### config.mk
export PLATFORM = ihp-sg13g2
export DESIGN_NAME = e203_wfi_ctrl_flat
export DESIGN_NICKNAME = d
export VERILOG_FILES = /design/src/rtl/e203_wfi_ctrl_pkg.sv /design/src/rtl/e203_wfi_ctrl_if.sv /design/src/rtl/e203_wfi_sat_cnt.sv /design/src/rtl/e203_wfi_ctrl.sv /design/src/flat_wrapper.sv
export SDC_FILE = /design/constraint.sdc
export NUM_CORES = 1
export LEC_CHECK = 0
export ABC_AREA = 1
export BUFFER_PORTS_ARGS = -buffer_cell sg13g2_buf_2
export CORE_MARGIN = 25
export CORE_UTILIZATION = 31
export CTS_CLUSTER_DIAMETER = 60
export CTS_CLUSTER_SIZE = 6
export DETAILED_ROUTE_END_ITERATION = 8
export PLACE_DENSITY_LB_ADDON = 0.1
export SYNTH_ARGS = -nofsm -noshare
export SYNTH_HDL_FRONTEND = slang
export SYNTH_HIERARCHICAL = 1
export SYNTH_SLANG_ARGS = --single-unit
### constraint.sdc
create_clock -name clk -period 2.13 [get_ports clk]
set_input_delay 0.3195 -clock clk [delete_from_list [all_inputs] [get_ports clk]]
set_output_delay 0.3195 -clock clk [all_outputs]
set_load 0.005 [all_outputs]
### src/rtl/e203_wfi_ctrl_pkg.sv
// Shared definitions for the WFI sleep sequencer: state encodings and default sizing.
package e203_wfi_ctrl_pkg;

    typedef enum logic [1:0] {
        WFI_IDLE  = 2'd0,
        WFI_DRAIN = 2'd1,
        WFI_SLEEP = 2'd2,
        WFI_WAKE  = 2'd3
    } wfi_state_e;

    localparam int DEF_CNT_W    = 16;
    localparam int DEF_WAKE_LAT = 2;
    // Wide enough for the largest legal WAKE_LAT (7).
    localparam int WAKE_W       = 3;

endpackage

### src/rtl/e203_wfi_ctrl_if.sv
// Signal bundle between the commit/EXU/CSR side and the WFI sequencer.
interface e203_wfi_ctrl_if
    import e203_wfi_ctrl_pkg::*;
#(
    parameter int CNT_W = DEF_CNT_W
) ();
    logic             wfi_req;
    logic             wfi_ack;
    logic             halt_req;
    logic             pipe_idle;
    logic             irq_pending;
    logic             dbg_req;
    logic             sleep_value;
    logic [CNT_W-1:0] idle_thresh;
    logic             core_wfi;
    logic             deep_sleep_req;
    logic             wfi_wake;
    logic [CNT_W-1:0] sleep_cnt;

    modport slave (
        input  wfi_req, pipe_idle, irq_pending, dbg_req, sleep_value, idle_thresh,
        output wfi_ack, halt_req, core_wfi, deep_sleep_req, wfi_wake, sleep_cnt
    );

    modport master (
        output wfi_req, pipe_idle, irq_pending, dbg_req, sleep_value, idle_thresh,
        input  wfi_ack, halt_req, core_wfi, deep_sleep_req, wfi_wake, sleep_cnt
    );
endinterface

### src/rtl/e203_wfi_sat_cnt.sv
// Saturating up-counter with synchronous clear and enable; exposes its next value
// so callers can compare against the count that will be visible next cycle.
module e203_wfi_sat_cnt #(
    parameter int WIDTH = 16
) (
    input  logic             clk,
    input  logic             rst_n,
    input  logic             i_clr,
    input  logic             i_en,
    output logic [WIDTH-1:0] o_cnt,
    output logic [WIDTH-1:0] o_cnt_nxt
);
    logic [WIDTH-1:0] r_cnt;
    logic [WIDTH-1:0] w_nxt;

    always_comb begin
        w_nxt = r_cnt;
        if (i_clr) begin
            w_nxt = '0;
        end else if (i_en && (r_cnt != '1)) begin
            w_nxt = r_cnt + WIDTH'(1);
        end
    end

    always_ff @(posedge clk) begin
        if (!rst_n) begin
            r_cnt <= '0;
        end else begin
            r_cnt <= w_nxt;
        end
    end

    assign o_cnt     = r_cnt;
    assign o_cnt_nxt = w_nxt;
endmodule

### src/rtl/e203_wfi_ctrl.sv
// WFI sleep sequencer on the always-on clock: drains the pipe, gates the IFU clock via
// core_wfi, times the sleep and requests deep sleep from the PMU past a threshold.
module e203_wfi_ctrl
    import e203_wfi_ctrl_pkg::*;
#(
    parameter int CNT_W    = DEF_CNT_W,
    parameter int WAKE_LAT = DEF_WAKE_LAT
) (
    input logic             clk,
    input logic             rst_n,
    e203_wfi_ctrl_if.slave  bus
);
    wfi_state_e        r_state;
    wfi_state_e        w_state_nxt;
    logic [WAKE_W-1:0] r_wait;
    logic [WAKE_W-1:0] w_wait_nxt;
    logic              r_ack;
    logic              r_wake;
    logic              r_deep;
    logic              r_sv;
    logic              w_wake_in;
    logic              w_accept;
    logic              w_drain_entry;
    logic              w_wake_done;
    logic              w_deep_nxt;
    logic [CNT_W-1:0]  w_cnt;
    logic [CNT_W-1:0]  w_cnt_nxt;

    assign w_wake_in     = bus.irq_pending | bus.dbg_req;
    assign w_drain_entry = w_accept & ~w_wake_in;

    always_comb begin
        w_state_nxt = r_state;
        w_accept    = 1'b0;
        w_wake_done = 1'b0;
        case (r_state)
            WFI_IDLE: begin
                if (bus.wfi_req) begin
                    w_accept    = 1'b1;
                    w_state_nxt = w_wake_in ? WFI_WAKE : WFI_DRAIN;
                end
            end
            WFI_DRAIN: begin
                if (w_wake_in) begin
                    w_state_nxt = WFI_WAKE;
                end else if (bus.pipe_idle) begin
                    w_state_nxt = WFI_SLEEP;
                end
            end
            WFI_SLEEP: begin
                if (w_wake_in) begin
                    w_state_nxt = WFI_WAKE;
                end
            end
            WFI_WAKE: begin
                if (r_wait == '0) begin
                    w_wake_done = 1'b1;
                    w_state_nxt = WFI_IDLE;
                end
            end
            default: w_state_nxt = WFI_IDLE;
        endcase
    end

    always_comb begin
        w_wait_nxt = r_wait;
        if ((r_state != WFI_WAKE) && (w_state_nxt == WFI_WAKE)) begin
            w_wait_nxt = WAKE_W'(WAKE_LAT);
        end else if (r_wait != '0) begin
            w_wait_nxt = r_wait - WAKE_W'(1);
        end
    end

    // Deep-sleep is registered off the counter's next value so it rises with sleep_cnt
    // reaching the threshold and falls on the same edge that leaves SLEEP.
    assign w_deep_nxt = (w_state_nxt == WFI_SLEEP) && r_sv &&
                        (bus.idle_thresh != '0) && (w_cnt_nxt >= bus.idle_thresh);

    always_ff @(posedge clk) begin
        if (!rst_n) begin
            r_state <= WFI_IDLE;
            r_wait  <= '0;
            r_ack   <= 1'b0;
            r_wake  <= 1'b0;
            r_deep  <= 1'b0;
            r_sv    <= 1'b0;
        end else begin
            r_state <= w_state_nxt;
            r_wait  <= w_wait_nxt;
            r_ack   <= w_accept;
            r_wake  <= w_wake_done;
            r_deep  <= w_deep_nxt;
            if (w_drain_entry) begin
                r_sv <= bus.sleep_value;
            end
        end
    end

    e203_wfi_sat_cnt #(
        .WIDTH (CNT_W)
    ) u_sleep_cnt (
        .clk       (clk),
        .rst_n     (rst_n),
        .i_clr     (w_drain_entry),
        .i_en      (r_state == WFI_SLEEP),
        .o_cnt     (w_cnt),
        .o_cnt_nxt (w_cnt_nxt)
    );

    assign bus.wfi_ack        = r_ack;
    assign bus.wfi_wake       = r_wake;
    assign bus.halt_req       = (r_state != WFI_IDLE);
    assign bus.core_wfi       = (r_state == WFI_SLEEP);
    assign bus.deep_sleep_req = r_deep;
    assign bus.sleep_cnt      = w_cnt;
endmodule

### src/flat_wrapper.sv
// flat-port wrapper written by rule: the top's interface ports become plain ports
module e203_wfi_ctrl_flat import e203_wfi_ctrl_pkg::*;
#(
    parameter int CNT_W    = DEF_CNT_W,
    parameter int WAKE_LAT = DEF_WAKE_LAT
)
  (clk, rst_n, bus_wfi_req, bus_pipe_idle, bus_irq_pending, bus_dbg_req, bus_sleep_value, bus_idle_thresh, bus_wfi_ack, bus_halt_req, bus_core_wfi, bus_deep_sleep_req, bus_wfi_wake, bus_sleep_cnt);
  e203_wfi_ctrl_if #(.CNT_W(CNT_W)) bus_i ();
  input logic clk;
  input logic rst_n;
  input wire logic [$bits(bus_i.wfi_req)-1:0] bus_wfi_req;
  input wire logic [$bits(bus_i.pipe_idle)-1:0] bus_pipe_idle;
  input wire logic [$bits(bus_i.irq_pending)-1:0] bus_irq_pending;
  input wire logic [$bits(bus_i.dbg_req)-1:0] bus_dbg_req;
  input wire logic [$bits(bus_i.sleep_value)-1:0] bus_sleep_value;
  input wire logic [$bits(bus_i.idle_thresh)-1:0] bus_idle_thresh;
  output wire logic [$bits(bus_i.wfi_ack)-1:0] bus_wfi_ack;
  output wire logic [$bits(bus_i.halt_req)-1:0] bus_halt_req;
  output wire logic [$bits(bus_i.core_wfi)-1:0] bus_core_wfi;
  output wire logic [$bits(bus_i.deep_sleep_req)-1:0] bus_deep_sleep_req;
  output wire logic [$bits(bus_i.wfi_wake)-1:0] bus_wfi_wake;
  output wire logic [$bits(bus_i.sleep_cnt)-1:0] bus_sleep_cnt;
  assign bus_i.wfi_req = bus_wfi_req;
  assign bus_i.pipe_idle = bus_pipe_idle;
  assign bus_i.irq_pending = bus_irq_pending;
  assign bus_i.dbg_req = bus_dbg_req;
  assign bus_i.sleep_value = bus_sleep_value;
  assign bus_i.idle_thresh = bus_idle_thresh;
  assign bus_wfi_ack = bus_i.wfi_ack;
  assign bus_halt_req = bus_i.halt_req;
  assign bus_core_wfi = bus_i.core_wfi;
  assign bus_deep_sleep_req = bus_i.deep_sleep_req;
  assign bus_wfi_wake = bus_i.wfi_wake;
  assign bus_sleep_cnt = bus_i.sleep_cnt;
  e203_wfi_ctrl #(.CNT_W(CNT_W), .WAKE_LAT(WAKE_LAT)) u_core (.clk(clk), .rst_n(rst_n), .bus(bus_i));
endmodule
==> flow_summary.yaml <==
global_route:
  grt-ovfl-total: 0
  antenna_found_initial: 0
  grt_pass1_wl_mm: 10.1
  grt_max_degree: 9
  grt_pass1_vias: 1695
  track_usage_pct: 4.17
clock_tree:
  cts_resized: 0
  cts_tree: "built"
  clk_latency_ps: 200
  htreeDepth: 2
  clock_path_buffers: 2
  cts_inserted_buffers: 5
  holdBufCountCts: 0
  cts_setup_buffers: 0
  cts-root-buf: "buf_4"
  clkSinkCount: 25
  clk_pin_slew_worst_paths_ps: 50
timing:
  hold_slack_ps: 291
  rsz0062_at_grt: "no"
  drv_slew: 0
  drv_fanout: 0
  tightest_slew_ps: 261
  hold_viol_final: 0
  setup_tns_ps: 0
  skew_ps: 3.27
  max_freq_mhz: 548
  fin_crit_sh_pct: 85.6
  relSlewSlack_pct: 89.6
  post-route-min-period_ps: 1820
  setup_viol: 0
power_and_ir_drop:
  p_sw_mw: 0.296
  vdd_drop_max_uv: 4110
  p_comb_share_pct: 21.9
  cellPowerDensity_nw_per_um2: 315
  finalPower_mw: 1.18
  leakagePower_nw: 384
  intPower_mw: 0.889
  clockPowerShare_pct: 16.8
  p_seq_share_pct: 61.3
  sw_frac_of_total_pct: 25.0
route:
  wl_metal3_mm: 3.03
  top_layer: "Metal4"
  routed-wl-metal4_microns: 10
  route.detailed.drc: 0
  wl_per_cell_microns: 20.4
  viasPerCell: 5.10
  wl_metal2_mm: 3.52
  postRouteWirelength_mm: 6.56
  drt_iter0_markers: 123
  routed-via-count: 1643
  ant_nets: 0
  firstDrtPassIters: 4
cells_and_area:
  nets: 344
  drive_gt1_share_pct: 26.4
  finish.utilization_pct: 38.5
  fillers: 662
  n_antenna_cell: 0
  area_growth_pct: 21.3
placement:
  dp_hpwl_mm: 5.63
  gp_congestion: 0.508
  numPortBuffers: 43
yosys:
  synth_largest_area_cell: "dfrbpq_1"
  netlist_instances: 246
  avgSynthCellArea_sq_um: 12.6
  synth_area_leaders: "dfrbpq_1 40%, nor2_1 8.4%, inv_1 7.0%, nand2_1 7.0%, nor3_1 6.7%"
  yosys.area_share.simple_pct: 40.8
  netlist_area_sq_um: 3100
  synth-xor-area-share_pct: 0.468
  synth_compound_area_share_pct: 8.88
  synth.top_cell.area_share_pct: 39.5
  yosysUniqueCellTypes: 28
  synth-seq-area-share_pct: 39.5
  ys.flop_type: "dfrbpq_1"
  yosysWarnings: 5
  synth_common_cells: "40 x inv_1, 36 x nor2_1, 30 x nand2_1, 25 x dfrbpq_1, 23 x nor3_1"
  synth.area.mux_share_pct: 0
  synth_seq_cells: 25
  yosysMostFrequentCell: "inv_1"
  synth_comb_area_leader: "simple AND/OR/NAND/NOR gates"
critical_path:
  startpoint_type: "register"
  rrSetupSlack_ps: 310
  ff2ff_path_depth: 21
  criticalPathCategory: "reg -> reg"
  r2r-end: "u_core/bus.deep_sleep_req$_SDFF_PN0_"
  critPathRequiredTime_ps: 2200
  r2r-start: "u_core/r_state[1]$_SDFF_PN0_"
  worst_path_largest_cell_delay_ps: 220
  slowest_stage: "dfrbpq_1"
  crit_fanout: 5
  worstPathArrival_ps: 1890
  crit_top_cell: "nand2_1"
  crit_chain: "inv_4 -> nor2_1 -> inv_1 -> nor2_2 -> and2_1 -> nor2_1 -> nor3_1 -> inv_2 -> nand2_2 -> nand2_1 -> nand2_1 -> nand2_1 -> nand2_1 -> nand2_1 -> nand2_1 -> nand2_1 -> nand2_1 -> nand2_1 -> nand2_1 -> nand2_1 -> a21oi_1"
  cp-end-kind: "register"
die:
  die_area_sq_um: 22500
  chipHeight_microns: 150
  num_rows: 26
  die_w_microns: 150
  io_pins: 44
  initial_core_util_pct: 31.8
  core_sq_um: 9770
  tap_cells: 0
outcome:
  status: "finished clean"
min_path:
  min_path_cells: 2
  hold_end: "u_core/r_wait[2]$_SDFFE_PP0P_"
  hold_path.class: "reg -> reg"
  min_from: "u_core/r_wait[2]$_SDFFE_PP0P_"
flow_run:
  drv_cap: 0
[power groups by stage]
stage / registers, mW / logic (mW) / clock network [mW]
floorplan: 0.731 / 0.175 / 0
global placement: 0.735 / 0.265 / 0
detailed placement: 0.735 / 0.262 / 0
CTS: 0.725 / 0.264 / 0.212
global route: 0.729 / 0.299 / 0.230
finish: 0.726 / 0.260 / 0.199
[through the flow]
stage | setup slack, ps | area, sq um | std cells
after global placement | 304 | 3670 | 314
after detailed placement | 289 | 3670 | 314
after CTS | 289 | 3760 | 322
after floorplan | 456 | 3270 | 269
final | 306 | 3760 | 322
after global routing | 94.1 | 3760 | 322
[cells in the final DEF, fill, tap and decap left out, types with 2 or more instances in the layout]
cell | Yosys | routed
inv_1 | 40 | 43
buf_2 | 0 | 43
nor2_1 | 36 | 36
nand2_1 | 30 | 30
dfrbpq_1 | 25 | 25
tiehi | 2 | 25
nor3_1 | 23 | 23
a21oi_1 | 10 | 10
a22oi_1 | 9 | 9
nor4_1 | 8 | 8
nand2_2 | 7 | 7
inv_2 | 7 | 7
nor2_2 | 7 | 7
buf_4 | 0 | 5
o21ai_1 | 5 | 5
nor3_2 | 5 | 5
nand4_1 | 4 | 4
buf_1 | 2 | 4
and2_1 | 4 | 4
nor2b_2 | 3 | 3
nand2b_1 | 3 | 3
nor2b_1 | 3 | 3
nand2b_2 | 3 | 3
inv_4 | 2 | 2
a21oi_2 | 2 | 2
nand3_1 | 2 | 2
[flip-flops by register name, summed over array words and instances, names as in the netlist]
register                   count
u_core/u_sleep_cnt/o_cnt      16
u_core/bus.wfi_wake            1
u_core/r_wait                  3
u_core/r_sv                    1
u_core/r_state                 2
u_core/bus.wfi_ack             1
u_core/bus.deep_sleep_req      1
[final cells by class]
type,count,area [sq um],share of cell area [%]
clock buffer,5,72.6,1.93
clock inverter,3,16.3,0.434
inverter,49,290,7.72
multi-input combinational,168,1560,41.4
sequential,25,1220,32.6
tie,25,181,4.82
timing repair buffer,47,419,11.1
[how the worst max path moves through the flow]
stage | start | end | slack (ps) | cells after the start
2_1_floorplan | bus_irq_pending | u_core/bus.deep_sleep_req$_SDFF_PN0_ | 460 | 16
5_1_grt | u_core/r_state[1]$_SDFF_PN0_ | u_core/bus.deep_sleep_req$_SDFF_PN0_ | 90 | 21
3_5_place_dp | bus_irq_pending | u_core/bus.deep_sleep_req$_SDFF_PN0_ | 290 | 18
4_1_cts | u_core/r_state[1]$_SDFF_PN0_ | u_core/bus.deep_sleep_req$_SDFF_PN0_ | 290 | 21
6_report | u_core/r_state[1]$_SDFF_PN0_ | u_core/bus.deep_sleep_req$_SDFF_PN0_ | 310 | 21
3_3_place_gp | u_core/r_state[1]$_SDFF_PN0_ | u_core/bus.deep_sleep_req$_SDFF_PN0_ | 300 | 21
[cells by family after synthesis]
family | count (synthesis)
buffers and inverters | 51
flip-flops | 25
AND/OR/NAND/NOR | 140
other | 2
AO/OA/AOI/OAI | 27
XOR/XNOR | 1
[routing by layer]
| metal | vias up | track usage, % |
|---|---|---|
| Metal5 | - | 0 |
| Metal4 | 0 | 0 |
| Metal3 | 6 | 6.89 |
| Metal2 | 702 | 10.1 |
| Metal1 | 935 | - |
[critical path, delay by kind of cell (launching register included)]
family | cells | cell delay, ps
AO/OA/AOI/OAI | 1 | 60
buffers and inverters | 3 | 250
flip-flops | 1 | 220
AND/OR/NAND/NOR | 17 | 1200
Note: power is estimated with default switching activity, not from simulation.
